--- src/rtl/bp_pkg.sv ---
// rtl/bp_pkg.sv - shared types and constants for the branch predictor
package bp_pkg;

   // 2-bit direction counter encoding
   localparam logic [1:0] CTR_SNT   = 2'b00;
   localparam logic [1:0] CTR_WNT   = 2'b01;
   localparam logic [1:0] CTR_WT    = 2'b10;
   localparam logic [1:0] CTR_ST    = 2'b11;

   // Counter value after reset and on a fresh allocation
   localparam logic [1:0] CTR_RESET = CTR_WNT;
   localparam logic [1:0] CTR_ALLOC = CTR_WT;

   // Reset-managed part of a BTB entry; tag and target live in separate
   // non-reset arrays sized by the top-level parameters.
   typedef struct packed {
      logic       valid;
      logic [1:0] ctr;
   } btb_entry_t;

endpackage

--- src/rtl/branch_predictor_if.sv ---
// rtl/branch_predictor_if.sv - fetch lookup, EX training and perf counter bundle
interface branch_predictor_if #(
   parameter int PCLEN = 32
);
   logic [PCLEN-1:0] F_pc_va;
   logic [PCLEN-1:0] F_BP_target_pc;
   logic             F_BP_pred_taken;
   logic             EX_br_valid;
   logic [PCLEN-1:0] EX_br_pc;
   logic             EX_br_taken;
   logic [PCLEN-1:0] EX_br_target;
   logic             EX_mispredict;
   logic [31:0]      perf_br_cnt;
   logic [31:0]      perf_mispred_cnt;

   // Pipeline side: presents the fetch PC and resolved branches
   modport master (
      output F_pc_va, EX_br_valid, EX_br_pc, EX_br_taken, EX_br_target, EX_mispredict,
      input  F_BP_target_pc, F_BP_pred_taken, perf_br_cnt, perf_mispred_cnt
   );

   // Predictor side
   modport slave (
      input  F_pc_va, EX_br_valid, EX_br_pc, EX_br_taken, EX_br_target, EX_mispredict,
      output F_BP_target_pc, F_BP_pred_taken, perf_br_cnt, perf_mispred_cnt
   );
endinterface

--- src/rtl/bp_sat_ctr.sv ---
// rtl/bp_sat_ctr.sv - 2-bit saturating direction counter next-state function
module bp_sat_ctr
   import bp_pkg::*;
(
   input  logic [1:0] ctr,
   input  logic       taken,
   output logic [1:0] ctr_next
);

   // Move toward the outcome, holding at the strong ends
   always_comb begin
      ctr_next = ctr;
      if (taken) begin
         if (ctr != CTR_ST) ctr_next = ctr + 2'd1;
      end else begin
         if (ctr != CTR_SNT) ctr_next = ctr - 2'd1;
      end
   end

endmodule

--- src/rtl/branch_predictor.sv ---
// rtl/branch_predictor.sv - direct-mapped BTB with 2-bit counters and perf counters
module branch_predictor
   import bp_pkg::*;
#(
   parameter  int PCLEN       = 32,
   parameter  int BTB_ENTRIES = 16,
   localparam int IDX_BITS    = $clog2(BTB_ENTRIES),
   localparam int TAG_BITS    = PCLEN - IDX_BITS - 2
) (
   input  logic               clk,
   input  logic               rst,
   branch_predictor_if.slave  bus
);

   btb_entry_t          r_ent    [BTB_ENTRIES];
   logic [TAG_BITS-1:0] r_tag    [BTB_ENTRIES];
   logic [PCLEN-1:0]    r_target [BTB_ENTRIES];
   logic [31:0]         r_perf_br;
   logic [31:0]         r_perf_mispred;

   logic [IDX_BITS-1:0] w_f_idx;
   logic [TAG_BITS-1:0] w_f_tag;
   logic                w_f_hit;
   logic                w_f_taken;
   logic [IDX_BITS-1:0] w_u_idx;
   logic [TAG_BITS-1:0] w_u_tag;
   logic                w_u_hit;
   logic [1:0]          w_ctr_next;
   logic                w_unused_lowbits;

   // Byte-offset bits never participate in index or tag
   assign w_unused_lowbits = ^{bus.F_pc_va[1:0], bus.EX_br_pc[1:0]};

   assign w_f_idx = bus.F_pc_va[IDX_BITS+1:2];
   assign w_f_tag = bus.F_pc_va[PCLEN-1:IDX_BITS+2];
   assign w_u_idx = bus.EX_br_pc[IDX_BITS+1:2];
   assign w_u_tag = bus.EX_br_pc[PCLEN-1:IDX_BITS+2];

   // Zero-latency lookup; reads the pre-update entry, no bypass from EX
   assign w_f_hit   = r_ent[w_f_idx].valid && (r_tag[w_f_idx] == w_f_tag);
   assign w_f_taken = w_f_hit && r_ent[w_f_idx].ctr[1];
   assign w_u_hit   = r_ent[w_u_idx].valid && (r_tag[w_u_idx] == w_u_tag);

   assign bus.F_BP_pred_taken  = w_f_taken;
   assign bus.F_BP_target_pc   = w_f_taken ? r_target[w_f_idx] : bus.F_pc_va + PCLEN'(4);
   assign bus.perf_br_cnt      = r_perf_br;
   assign bus.perf_mispred_cnt = r_perf_mispred;

   bp_sat_ctr u_sat_ctr (
      .ctr      (r_ent[w_u_idx].ctr),
      .taken    (bus.EX_br_taken),
      .ctr_next (w_ctr_next)
   );

   // Valid/counter training and perf counting; reset wipes predictions at once
   always_ff @(posedge clk or posedge rst) begin
      if (rst) begin
         for (int i = 0; i < BTB_ENTRIES; i++) begin
            r_ent[i] <= '{valid: 1'b0, ctr: CTR_RESET};
         end
         r_perf_br      <= 32'd0;
         r_perf_mispred <= 32'd0;
      end else if (bus.EX_br_valid) begin
         r_perf_br <= r_perf_br + 32'd1;
         if (bus.EX_mispredict) r_perf_mispred <= r_perf_mispred + 32'd1;
         if (w_u_hit) begin
            r_ent[w_u_idx].ctr <= w_ctr_next;
         end else if (bus.EX_br_taken) begin
            r_ent[w_u_idx] <= '{valid: 1'b1, ctr: CTR_ALLOC};
         end
      end
   end

   // Tag/target capture on every taken resolution; on a hit the tag rewrite is a no-op
   always_ff @(posedge clk) begin
      if (bus.EX_br_valid && bus.EX_br_taken) begin
         r_tag[w_u_idx]    <= w_u_tag;
         r_target[w_u_idx] <= bus.EX_br_target;
      end
   end

endmodule

--- src/flat_wrapper.sv ---
// flat-port wrapper written by rule: the top's interface ports become plain ports
module branch_predictor_flat import bp_pkg::*;
#(
   parameter  int PCLEN       = 32,
   parameter  int BTB_ENTRIES = 16,
   localparam int IDX_BITS    = $clog2(BTB_ENTRIES),
   localparam int TAG_BITS    = PCLEN - IDX_BITS - 2
)
  (clk, rst, bus_F_pc_va, bus_EX_br_valid, bus_EX_br_pc, bus_EX_br_taken, bus_EX_br_target, bus_EX_mispredict, bus_F_BP_target_pc, bus_F_BP_pred_taken, bus_perf_br_cnt, bus_perf_mispred_cnt);
  branch_predictor_if #(.PCLEN(PCLEN)) bus_i ();
  input  logic clk;
  input  logic rst;
  input wire logic [$bits(bus_i.F_pc_va)-1:0] bus_F_pc_va;
  input wire logic [$bits(bus_i.EX_br_valid)-1:0] bus_EX_br_valid;
  input wire logic [$bits(bus_i.EX_br_pc)-1:0] bus_EX_br_pc;
  input wire logic [$bits(bus_i.EX_br_taken)-1:0] bus_EX_br_taken;
  input wire logic [$bits(bus_i.EX_br_target)-1:0] bus_EX_br_target;
  input wire logic [$bits(bus_i.EX_mispredict)-1:0] bus_EX_mispredict;
  output wire logic [$bits(bus_i.F_BP_target_pc)-1:0] bus_F_BP_target_pc;
  output wire logic [$bits(bus_i.F_BP_pred_taken)-1:0] bus_F_BP_pred_taken;
  output wire logic [$bits(bus_i.perf_br_cnt)-1:0] bus_perf_br_cnt;
  output wire logic [$bits(bus_i.perf_mispred_cnt)-1:0] bus_perf_mispred_cnt;
  assign bus_i.F_pc_va = bus_F_pc_va;
  assign bus_i.EX_br_valid = bus_EX_br_valid;
  assign bus_i.EX_br_pc = bus_EX_br_pc;
  assign bus_i.EX_br_taken = bus_EX_br_taken;
  assign bus_i.EX_br_target = bus_EX_br_target;
  assign bus_i.EX_mispredict = bus_EX_mispredict;
  assign bus_F_BP_target_pc = bus_i.F_BP_target_pc;
  assign bus_F_BP_pred_taken = bus_i.F_BP_pred_taken;
  assign bus_perf_br_cnt = bus_i.perf_br_cnt;
  assign bus_perf_mispred_cnt = bus_i.perf_mispred_cnt;
  branch_predictor #(.PCLEN(PCLEN), .BTB_ENTRIES(BTB_ENTRIES)) u_core (.clk(clk), .rst(rst), .bus(bus_i));
endmodule
--- config.mk ---
export PLATFORM = ihp-sg13g2
export DESIGN_NAME = branch_predictor_flat
export DESIGN_NICKNAME = d
export VERILOG_FILES = /design/src/rtl/bp_pkg.sv /design/src/rtl/branch_predictor_if.sv /design/src/rtl/bp_sat_ctr.sv /design/src/rtl/branch_predictor.sv /design/src/flat_wrapper.sv
export SDC_FILE = /design/constraint.sdc
export NUM_CORES = 1
export LEC_CHECK = 0
export BUFFER_PORTS_ARGS = -buffer_cell sg13g2_buf_2
export CORE_MARGIN = 25
export CORE_UTILIZATION = 44
export CTS_CLUSTER_SIZE = 5
export DETAILED_ROUTE_END_ITERATION = 6
export PLACE_DENSITY = 0.66
export SLEW_MARGIN = 20
export SYNTH_ARGS = -nofsm -noshare
export SYNTH_HDL_FRONTEND = slang
export SYNTH_SLANG_ARGS = --single-unit
--- constraint.sdc ---
create_clock -name clk -period 3.07 [get_ports clk]
set_clock_uncertainty 0.2 [all_clocks]
set_input_delay 0.307 -clock clk [delete_from_list [all_inputs] [get_ports clk]]
set_output_delay 0.307 -clock clk [all_outputs]
set_load 0.005 [all_outputs]
==> results.ini, run 1 <==
[outcome]
status=finished with violations
failing_checks=fanout limit, setup timing

[logic_synthesis]
netlist_area_um2=96100
synthCells=3593
synth.top_cells.by_area=sg13g2_dfrbpq_1, sg13g2_mux2_1, sg13g2_mux4_1
share_of_the_synthesized_area_in_the_top_cell_type=0.530
number_of_library_cell_types_mapped_by_synthesis=35
cell_type_contributing_the_most_total_cell_area_after_synthesis=sg13g2_dfrbpq_1
number_of_synthesis_warnings=1
seq_area_frac_synth=0.530
synth-seq-cells=1040
postSynthAreaPerCell_um2=26.8

[finish]
antennaDiodeCount=0
n_fill_cell=10600
multiInputGateArea_um2=40700
final_layout_size_suffix_gt1_frac=0.140
final_nets=5333
syn_to_final_growth_pct=25.0
ff_latch_area_um2=51000

[sta]
timing.max_slew.rel_slack=0.798
unrepaired_setup_endpoints_after_global_routing=true
pins_over_their_fanout_limit=1
finalMaxSlewViolations=0
fin_setup_tns_ns=-4.94
portion_of_the_clock_cycle_consumed_by_the_worst_path_in_the_final_layout=1.06
transition_time_at_the_pin_with_the_least_slew_margin_ns=0.507
timing.final.hold_violations=0
fmax_mhz=306
timing.final.crit_period_ns=3.26
setup_ws_ns=-0.195
finalHoldWorstSlack_ns=0.0794
report.final.setup_viol=33

[grt]
grt_pass1_wl_mm=301
grt_antenna_before_repair=5
gr-usage-all-layers=0.0993
grt_start_max_net_pins=17
grt_total_ovfl=0
first_global_vias=35700

[placed_design]
gp_routability_congestion=0.526
placement.io_buffers=195
half_perimeter_wire_length_after_detailed_placement_mm=158
post-place-ws_ns=-0.783

[setup_path]
path_cells=buf_2 -> buf_4 -> buf_4 -> mux4_1 -> mux2_1 -> mux2_1 -> xor2_1 -> nor4_2 -> buf_2 -> nand4_1 -> buf_2 -> nor4_2 -> buf_8 -> buf_1 -> buf_8 -> mux2_1 -> buf_2
critical_path_arrival_ns=2.76
regToRegSetupSlack_ns=0.66
max_stage_delay_ns=0.26
worst-path-max-fanout=7
worst_r2r_startpoint=u_core.r_tag[15][15]
worstPathBufferInverterCount=9
critPathMostFrequentCell=sg13g2_buf_2
cp-start-kind=input port
timing.critical_path.max_delay_family=buffers and inverters
r2r_endpoint=u_core.r_ent[26]
slowest_stage=sg13g2_mux4_1
worst-setup-path-type=in2out
worst-r2r-cell-count=12
cp_data_required_time_ns=2.56
timing.critical_path.to_type=primary output

[drt]
route.detailed.drc=0
drtIter0Drc=1481
ant_nets=0
post_drt_wl_per_cell_um=40.0
detail_route.first_pass.iterations=5
dr_total_vias=32900
drt_wl_total_mm=210
route.detailed.vias_per_inst=6.28

[run]
cap_violations=0

[floorplanning]
tap-cell-count=0
floorplan.core_area_um2=217000
fp-row-count=123
die_extent_in_y_um=517
initial_core_util=0.443
die-area_um2=268000
chipWidth_um=517
num_io_pins=198

[power_and_ir_drop]
powerDensity_nw_per_um2=378
cell_leakage_power_nw=7090
irDropWorstVdd_uv=12900

[clock_tree]
tritoncts_clock_tree=built
cts.htree.levels=5
cts_inserted_buffers=257
cts_root_buf=sg13g2_buf_16
clock_sink_count=1040
path_clk_slew_ns=0.02
clock_latency_at_the_later_pin_of_the_worst_skew_pair_ns=0.43
cts_buffer_depth=4

[hold_path]
worstHoldPathType=in2async

==> final cells by class <==
type / instances / area share
clock buffer: 273 / 0.103
timing repair buffer: 876 / 0.0770
sequential: 1040 / 0.424
multi-input combinational: 2095 / 0.338
inverter: 34 / 0.00158
tie: 928 / 0.0560
==> sequential cells by signal, summed over array words and instances, names as in the netlist <==
| name | cells |
|---|---|
| u_core.r_ent | 48 |
| u_core.r_tag | 416 |
| u_core.r_target | 512 |
| u_core.bus.perf_mispred_cnt | 32 |
| u_core.bus.perf_br_cnt | 32 |
==> through the flow <==
step                utilization  area, um2  power [mW]  std cells
floorplan                     -     103000        26.0       4520
detailed placement        0.491     107000        27.4       4904
finish                    0.554     120000        45.4       5246
CTS                       0.553     120000        45.5       5236
global route              0.554     120000        46.6       5246
global placement          0.491     107000        27.3       4902
==> worst max path at each step <==
stage / from / end / slack, ns / cells after the start
2_1_floorplan: rst / u_core.bus.perf_br_cnt[0] / 0.43 / 1
3_3_place_gp: bus_F_pc_va[2] / bus_F_BP_target_pc[5] / -0.41 / 16
3_5_place_dp: bus_F_pc_va[2] / bus_F_BP_target_pc[5] / -0.78 / 18
4_1_cts: u_core.r_tag[11][13] / bus_F_BP_target_pc[5] / -0.21 / 14
5_1_grt: u_core.r_tag[9][15] / bus_F_BP_target_pc[1] / -0.34 / 14
6_report: bus_F_pc_va[2] / bus_F_BP_target_pc[17] / -0.19 / 17
==> where the power goes <==
group	internal, mW	switching (mW)	total, mW
Sequential	21.7	1.13	22.8
Combinational	2.86	1.74	4.60
Clock	12.9	5.12	18.0
==> repair_timing <==
action,in CTS,in global routing
resized for setup,12,18
cloned,0,0
hold endpoints to repair,440,0
hold buffers,57,0
setup endpoints to repair,33,33
setup buffers,3,10
pin swaps,4,4
==> layer usage <==
layer,global-route usage,routed length (um)
Metal2,0.227,106000
Metal3,0.174,99900
Metal4,0.000773,3620
Metal5,0,48
==> cells in the mapped netlist <==
master	number
sg13g2_tiehi	1
sg13g2_buf_4	44
sg13g2_xor2_1	43
sg13g2_a22oi_1	44
sg13g2_nor2_1	80
sg13g2_or4_1	6
sg13g2_and4_1	11
sg13g2_inv_2	3
sg13g2_buf_8	37
sg13g2_nor2b_1	24
sg13g2_or2_1	12
sg13g2_buf_1	205
sg13g2_buf_16	3
sg13g2_and2_1	43
sg13g2_dfrbpq_1	1040
sg13g2_or3_1	3
sg13g2_nand2_1	65
sg13g2_inv_1	31
sg13g2_mux2_1	1082
sg13g2_xnor2_1	92
sg13g2_and3_1	4
sg13g2_nand3b_1	3
sg13g2_nand4_1	48
sg13g2_a21oi_1	9
sg13g2_nand3_1	35
sg13g2_nand2b_1	30
sg13g2_nor3_1	11
sg13g2_nor4_1	11
sg13g2_nor4_2	6
sg13g2_mux4_1	373
sg13g2_a221oi_1	6
sg13g2_nor2_2	1
sg13g2_buf_2	134
sg13g2_o21ai_1	32
sg13g2_a21o_1	21
==> cell usage in the layout, fill, tap and decap left out, types with 17 or more instances in the layout <==
master,n
sg13g2_buf_8,62
sg13g2_a21o_1,21
sg13g2_and2_1,43
sg13g2_dfrbpq_2,17
sg13g2_tiehi,928
sg13g2_xor2_1,43
sg13g2_buf_4,48
sg13g2_o21ai_1,32
sg13g2_mux2_1,1082
sg13g2_mux4_1,373
sg13g2_nor2_1,80
sg13g2_nand4_1,48
sg13g2_xnor2_1,92
sg13g2_buf_1,388
sg13g2_a22oi_1,44
sg13g2_inv_1,31
sg13g2_nor2b_1,24
sg13g2_buf_2,309
sg13g2_dlygate4sd3_1,57
sg13g2_nand2b_1,30
sg13g2_nand3_1,35
sg13g2_buf_16,285
sg13g2_dfrbpq_1,1023
sg13g2_nand2_1,65
==> kinds of logic after synthesis <==
| kind of cell | count (synthesis) | share of synthesized area |
|---|---|---|
| xor gates and xnor gates | 135 | 0.0204 |
| DFF | 1040 | 0.530 |
| other | 1 | 0.0000755 |
| muxes | 1455 | 0.352 |
| AOI/OAI and AO/OA | 112 | 0.0125 |
| buffers and inverters | 457 | 0.0472 |
| and+or+nand+nor | 393 | 0.0376 |
No activity file was read; power rests on OpenSTA's default activity.
==> run 2, diff against run 1 <==
CORE_UTILIZATION = 60   (was 44)
PLACE_DENSITY = 0.85   (was 0.66)
==> results.ini, run 2 (synthesized netlist as in run 1, its figures left out) <==
[setup_path]
timing.critical_path.to_type=primary output
worst-r2r-cell-count=11  ; -1
path_depth=15  ; -2
cp-start-kind=input port
r2r_endpoint=u_core.r_ent[26]
cp_data_required_time_ns=2.56  ; about the same
path_cells=buf_2 -> buf_2 -> buf_16 -> buf_2 -> buf_2 -> mux4_1 -> mux4_1 -> xnor2_1 -> nand4_1 -> nor4_2 -> buf_8 -> buf_16 -> buf_1 -> mux2_1 -> buf_2
slowest_stage=sg13g2_mux4_1
max_stage_delay_ns=0.31  ; +0.05 ns
worst-path-max-fanout=8  ; +1
critical_path.startpoint=bus_F_pc_va[2]
worstPathBufferInverterCount=9  ; unchanged
regToRegSetupSlack_ns=0.52  ; -0.14 ns
worst-setup-path-type=in2out
worst_r2r_startpoint=u_core.r_tag[6][15]
timing.critical_path.max_delay_family=buffers and inverters
critPathMostFrequentCell=sg13g2_buf_2
endpoint_of_the_most_critical_setup_path=bus_F_BP_target_pc[9]
critical_path_arrival_ns=2.73  ; -0.03 ns

[clock_tree]
path_clk_slew_ns=0.02  ; about the same
cts_buffer_depth=4  ; unchanged
tritoncts_clock_tree=built
cts.htree.levels=5  ; unchanged
cts_inserted_buffers=257  ; unchanged
cts_root_buf=sg13g2_buf_16
clock_sink_count=1040  ; unchanged
clock_latency_at_the_later_pin_of_the_worst_skew_pair_ns=0.43  ; about the same

[finish]
syn_to_final_growth_pct=24.7
finalInstanceArea_um2=120000  ; -0.24%
largest_register_ff_count=512  ; unchanged
commonest_cells_after_routing_fill_and_taps_aside=sg13g2_mux2_1, sg13g2_dfrbpq_1, sg13g2_tiehi
antennaDiodeCount=0  ; unchanged
final_layout_size_suffix_gt1_frac=0.135  ; -0.00454
layout_top_registers=u_core.r_target (512), u_core.r_tag (416), u_core.r_ent (48)
most_frequent_standard_cell_in_the_layout_excluding_fill_and_tap_cells=sg13g2_mux2_1
finish.cell_count_without_fillers=5215  ; -0.59%
most_flops_register=u_core.r_target
final_nets=5302  ; -0.58%

[placed_design]
half_perimeter_wire_length_after_detailed_placement_mm=150  ; -5.0%
post-place-ws_ns=-0.352  ; +0.431 ns
gp_routability_congestion=0.546  ; +3.8%
place_inst=4877  ; -0.55%
place_area_um2=106000  ; -0.25%
placement.io_buffers=195  ; unchanged

[sta]
report.final.setup_viol=32  ; -3.0%
fin_setup_tns_ns=-4.23  ; +0.715 ns
finalMaxSlewViolations=0  ; unchanged
timing.final.hold_violations=0  ; unchanged
setup_ws_ns=-0.163  ; +0.0317 ns
pins_over_their_fanout_limit=1  ; unchanged
fmax_mhz=309  ; +0.98%
timing.max_slew.rel_slack=0.784  ; -0.0134
timing.final.crit_period_ns=3.23  ; -0.0317 ns
transition_time_at_the_pin_with_the_least_slew_margin_ns=0.541  ; +0.0335 ns
unrepaired_setup_endpoints_after_global_routing=true
portion_of_the_clock_cycle_consumed_by_the_worst_path_in_the_final_layout=1.05  ; -0.0103

[grt]
grt_start_max_net_pins=17  ; unchanged
first_global_vias=37100  ; +3.9%
grt_antenna_before_repair=3  ; -2
grt_total_ovfl=0  ; unchanged
gr-usage-all-layers=0.141  ; +0.0412
grt_pass1_wl_mm=324  ; +7.5%

[drt]
drtIter0Drc=2555  ; +73%
dr_total_vias=36300  ; +10%
detail_route.first_pass.iterations=5  ; unchanged
drt_wl_total_mm=231  ; +10%
route.detailed.vias_per_inst=6.96  ; +11%
wl_metal3_mm=96.9  ; -3.0%
wl_metal2_mm=120  ; +13%
metal4RoutedLength_mm=13.0  ; +260%
ant_nets=0  ; unchanged
post_drt_wl_per_cell_um=44.2  ; +11%
route.detailed.drc=0  ; unchanged

[hold_path]
timing.hold.worst.start=u_core.bus.perf_mispred_cnt[31]
worstHoldPathType=reg2reg

[power_and_ir_drop]
powerDensity_nw_per_um2=384  ; +1.5%
power.total_mw=46.0  ; +1.3%
cell_leakage_power_nw=3590  ; -49%
irDropWorstVdd_uv=8610  ; -33%

[floorplanning]
num_io_pins=198  ; unchanged
floorplan.core_area_um2=159000  ; -27%
tap-cell-count=0  ; unchanged
fp-row-count=105  ; -15%
die-area_um2=203000  ; -24%
chipWidth_um=450  ; -13%
die_extent_in_y_um=450  ; -13%
initial_core_util=0.606  ; +0.163

[outcome]
status=finished with violations
failing_checks=fanout limit, setup timing

[run]
cap_violations=0  ; unchanged

==> run 2: cell count changes in the layout (fill, tap and decap cells not counted), moves of 5 or more <==
cell	before	now
sg13g2_dfrbpq_1	1023	1028
sg13g2_buf_1	388	378
sg13g2_buf_8	62	77
sg13g2_buf_4	48	39
sg13g2_buf_16	285	280
sg13g2_buf_2	309	286
sg13g2_dfrbpq_2	17	12
==> run 2: how the worst min path moves through the flow <==
stage | endpoint | cells after the start
after CTS | u_core.r_target[1][31] | 3
after detailed placement | u_core.bus.perf_mispred_cnt[31] | 1
after floorplan | u_core.bus.perf_br_cnt[31] | 1
after global routing | u_core.r_tag[9][10] | 3
after global placement | u_core.bus.perf_mispred_cnt[31] | 1
final | u_core.bus.perf_mispred_cnt[31] | 1
==> run 2: repair_timing <==
action	4_1_cts	5_1_grt
pin swaps	4	0
setup buffers	4	4
setup endpoints to repair	33	33
hold endpoints to repair	329	4
hold buffers	57	1
gates resized for setup	22	6
==> run 2: where the power goes <==
part	switching [mW]	internal, mW
Clock	5.30	12.9
Combinational	1.96	2.83
Sequential	1.34	21.7
==> run 2: area by class of cell <==
class                      instances  area [um2]
fill                            5317       38600
inverter                          34         191
sequential                      1040       51000
multi-input combinational       2095       40600
tie                              928        6740
clock buffer                     273       12400
timing repair buffer             845        8980
==> run 2: layer usage <==
metal	share of wire	up-vias	global-route usage
Metal2	0.52	17900	0.348
Metal1	-	16900	-
Metal3	0.42	1540	0.214
Metal5	0.0053	-	0.00286
Metal4	0.056	44	0.0102
==> run 2: metrics by stage <==
step           hold slack, ns   util
4_1_cts                0.0150  0.756
3_5_place_dp           0.0727  0.671
5_1_grt              -0.00361  0.757
6_report               0.0771  0.757
2_1_floorplan          0.0680      -
3_3_place_gp           0.0689  0.671
==> run 3, diff against run 2 <==
SKIP_CTS_REPAIR_TIMING = 1   (was not set)
==> results.ini, run 3 (synthesized netlist as in run 1, its figures left out) <==
[outcome]
status=finished with violations
failing_checks=fanout limit, setup timing

[setup_path]
cp_data_required_time_ns=2.56  ; about the same
worst_r2r_startpoint=u_core.r_tag[7][9]
worst-setup-path-type=in2out
cp-start-kind=input port
timing.critical_path.to_type=primary output
critical_path.startpoint=bus_F_pc_va[2]
regToRegSetupSlack_ns=0.55  ; +0.03 ns
critical_path_arrival_ns=2.80  ; +0.07 ns
worst-r2r-cell-count=10  ; -1
worst-path-max-fanout=6  ; -2

[finish]
final_layout_size_suffix_gt1_frac=0.135  ; -0.000690
commonest_cells_after_routing_fill_and_taps_aside=sg13g2_mux2_1, sg13g2_dfrbpq_1, sg13g2_tiehi
final_nets=5299  ; -0.057%
most_flops_register=u_core.r_target
layout_top_registers=u_core.r_target (512), u_core.r_tag (416), u_core.r_ent (48)
largest_register_ff_count=512  ; unchanged
most_frequent_standard_cell_in_the_layout_excluding_fill_and_tap_cells=sg13g2_mux2_1
syn_to_final_growth_pct=24.7  ; about the same
antennaDiodeCount=0  ; unchanged
finalCoreUtilization=0.756  ; about the same

[clock_tree]
cts_root_buf=sg13g2_buf_16
tritoncts_clock_tree=built
clock_latency_at_the_later_pin_of_the_worst_skew_pair_ns=0.43  ; about the same
clock_sink_count=1040  ; unchanged
cts_inserted_buffers=257  ; unchanged
cts.htree.levels=5  ; unchanged
path_clk_slew_ns=0.02  ; about the same
cts_buffer_depth=4  ; unchanged

[floorplanning]
initial_core_util=0.606  ; unchanged
die-area_um2=203000  ; unchanged
die_extent_in_y_um=450  ; unchanged
fp-row-count=105  ; unchanged
chipWidth_um=450  ; unchanged
tap-cell-count=0  ; unchanged
num_io_pins=198  ; unchanged
floorplan.core_area_um2=159000  ; unchanged

[hold_path]
timing.hold.worst.start=u_core.bus.perf_mispred_cnt[31]
worstHoldPathType=reg2reg
hold_path_depth=1  ; unchanged

[placed_design]
post-place-ws_ns=-0.352  ; unchanged
placement.io_buffers=195  ; unchanged
gp_routability_congestion=0.546  ; unchanged
half_perimeter_wire_length_after_detailed_placement_mm=150  ; unchanged

[drt]
ant_nets=0  ; unchanged
route.detailed.vias_per_inst=6.87  ; -1.4%
route.detailed.drc=0  ; unchanged
drtIter0Drc=2469  ; -3.4%
drt_wl_total_mm=225  ; -2.3%
dr_total_vias=35800  ; -1.4%
post_drt_wl_per_cell_um=43.2  ; -2.3%
detail_route.first_pass.iterations=5  ; unchanged

[grt]
grt_antenna_before_repair=2  ; -1
gr-usage-all-layers=0.134  ; -0.00604
grt_pass1_wl_mm=311  ; -3.8%
first_global_vias=36400  ; -1.7%
grt_total_ovfl=0  ; unchanged
grt_start_max_net_pins=17  ; unchanged

[sta]
fmax_mhz=303  ; -2.1%
fin_setup_tns_ns=-6.63  ; -2.41 ns
timing.max_slew.rel_slack=0.786  ; +0.00185
unrepaired_setup_endpoints_after_global_routing=true
portion_of_the_clock_cycle_consumed_by_the_worst_path_in_the_final_layout=1.08  ; +0.0230
transition_time_at_the_pin_with_the_least_slew_margin_ns=0.536  ; -0.00463 ns
report.final.setup_viol=33  ; +3.1%
setup_ws_ns=-0.234  ; -0.0707 ns
timing.final.crit_period_ns=3.30  ; +0.0707 ns
pins_over_their_fanout_limit=1  ; unchanged
finalMaxSlewViolations=0  ; unchanged
timing.final.hold_violations=0  ; unchanged

[run]
cap_violations=0  ; unchanged

[power_and_ir_drop]
irDropWorstVdd_uv=7020  ; -19%
powerDensity_nw_per_um2=383  ; -0.23%
cell_leakage_power_nw=3590  ; about the same

## run 3: changes by cell type in the layout (fill, tap and decap cells not counted), sizes merged
cell,previous run,this run
buf,1060,1057
## run 3: final timing paths
check	to
max in group asynchronous	u_core.r_ent[14]
min reg2reg	u_core.bus.perf_mispred_cnt[31]
min in group asynchronous	u_core.r_ent[37]
max reg2reg	u_core.r_ent[26]
min	u_core.bus.perf_mispred_cnt[31]
max	bus_F_BP_target_pc[15]
## run 3: power breakdown
group	internal [mW]	total [mW]	switching (mW)
Clock	12.9	18.1	5.26
Sequential	21.7	23.0	1.30
Combinational	2.83	4.75	1.92
Total	37.4	45.9	8.48
## run 3: area by class of cell
| cell class | count | area, um2 |
|---|---|---|
| flip-flops and latches | 1040 | 51000 |
| tie cells | 928 | 6740 |
| fillers | 5341 | 38600 |
| multi-input cells | 2095 | 40600 |
| repair buffers | 842 | 8940 |
| inverters | 34 | 191 |
| clock buffers | 273 | 12400 |
## run 3: through the flow
step / total power, mW / hold slack (ns) / cell area, um2 / instances
2_1_floorplan: 26.0 / 0.0680 / 103000 / 4520
3_3_place_gp: 27.2 / 0.0689 / 106000 / 4877
3_5_place_dp: 27.4 / 0.0727 / 106000 / 4877
4_1_cts: 45.4 / -0.209 / 119000 / 5150
5_1_grt: 46.8 / 0.0423 / 120000 / 5212
6_report: 45.9 / 0.0771 / 120000 / 5212
## run 3: metal layers
layer | share of wire | up-vias | GRT usage | wire length (um)
Metal5 | 0.0030 | - | 0.00114 | 673
Metal4 | 0.056 | 37 | 0.00824 | 12500
Metal3 | 0.42 | 1400 | 0.213 | 95600
Metal2 | 0.52 | 17500 | 0.327 | 116000
Metal1 | - | 16900 | - | -
## run 3: critical path, cell delays in order
cell            delay [ns]
sg13g2_buf_2          0.13
sg13g2_buf_2          0.14
sg13g2_buf_1          0.21
sg13g2_mux4_1         0.30
sg13g2_or4_1          0.18
sg13g2_nand4_1        0.05
sg13g2_o21ai_1        0.18
sg13g2_nor4_2         0.19
sg13g2_buf_2          0.12
sg13g2_nand4_1        0.18
sg13g2_nor4_2         0.24
sg13g2_buf_8          0.16
sg13g2_buf_16         0.09
sg13g2_buf_16         0.07
sg13g2_mux2_1         0.17
sg13g2_buf_2          0.09
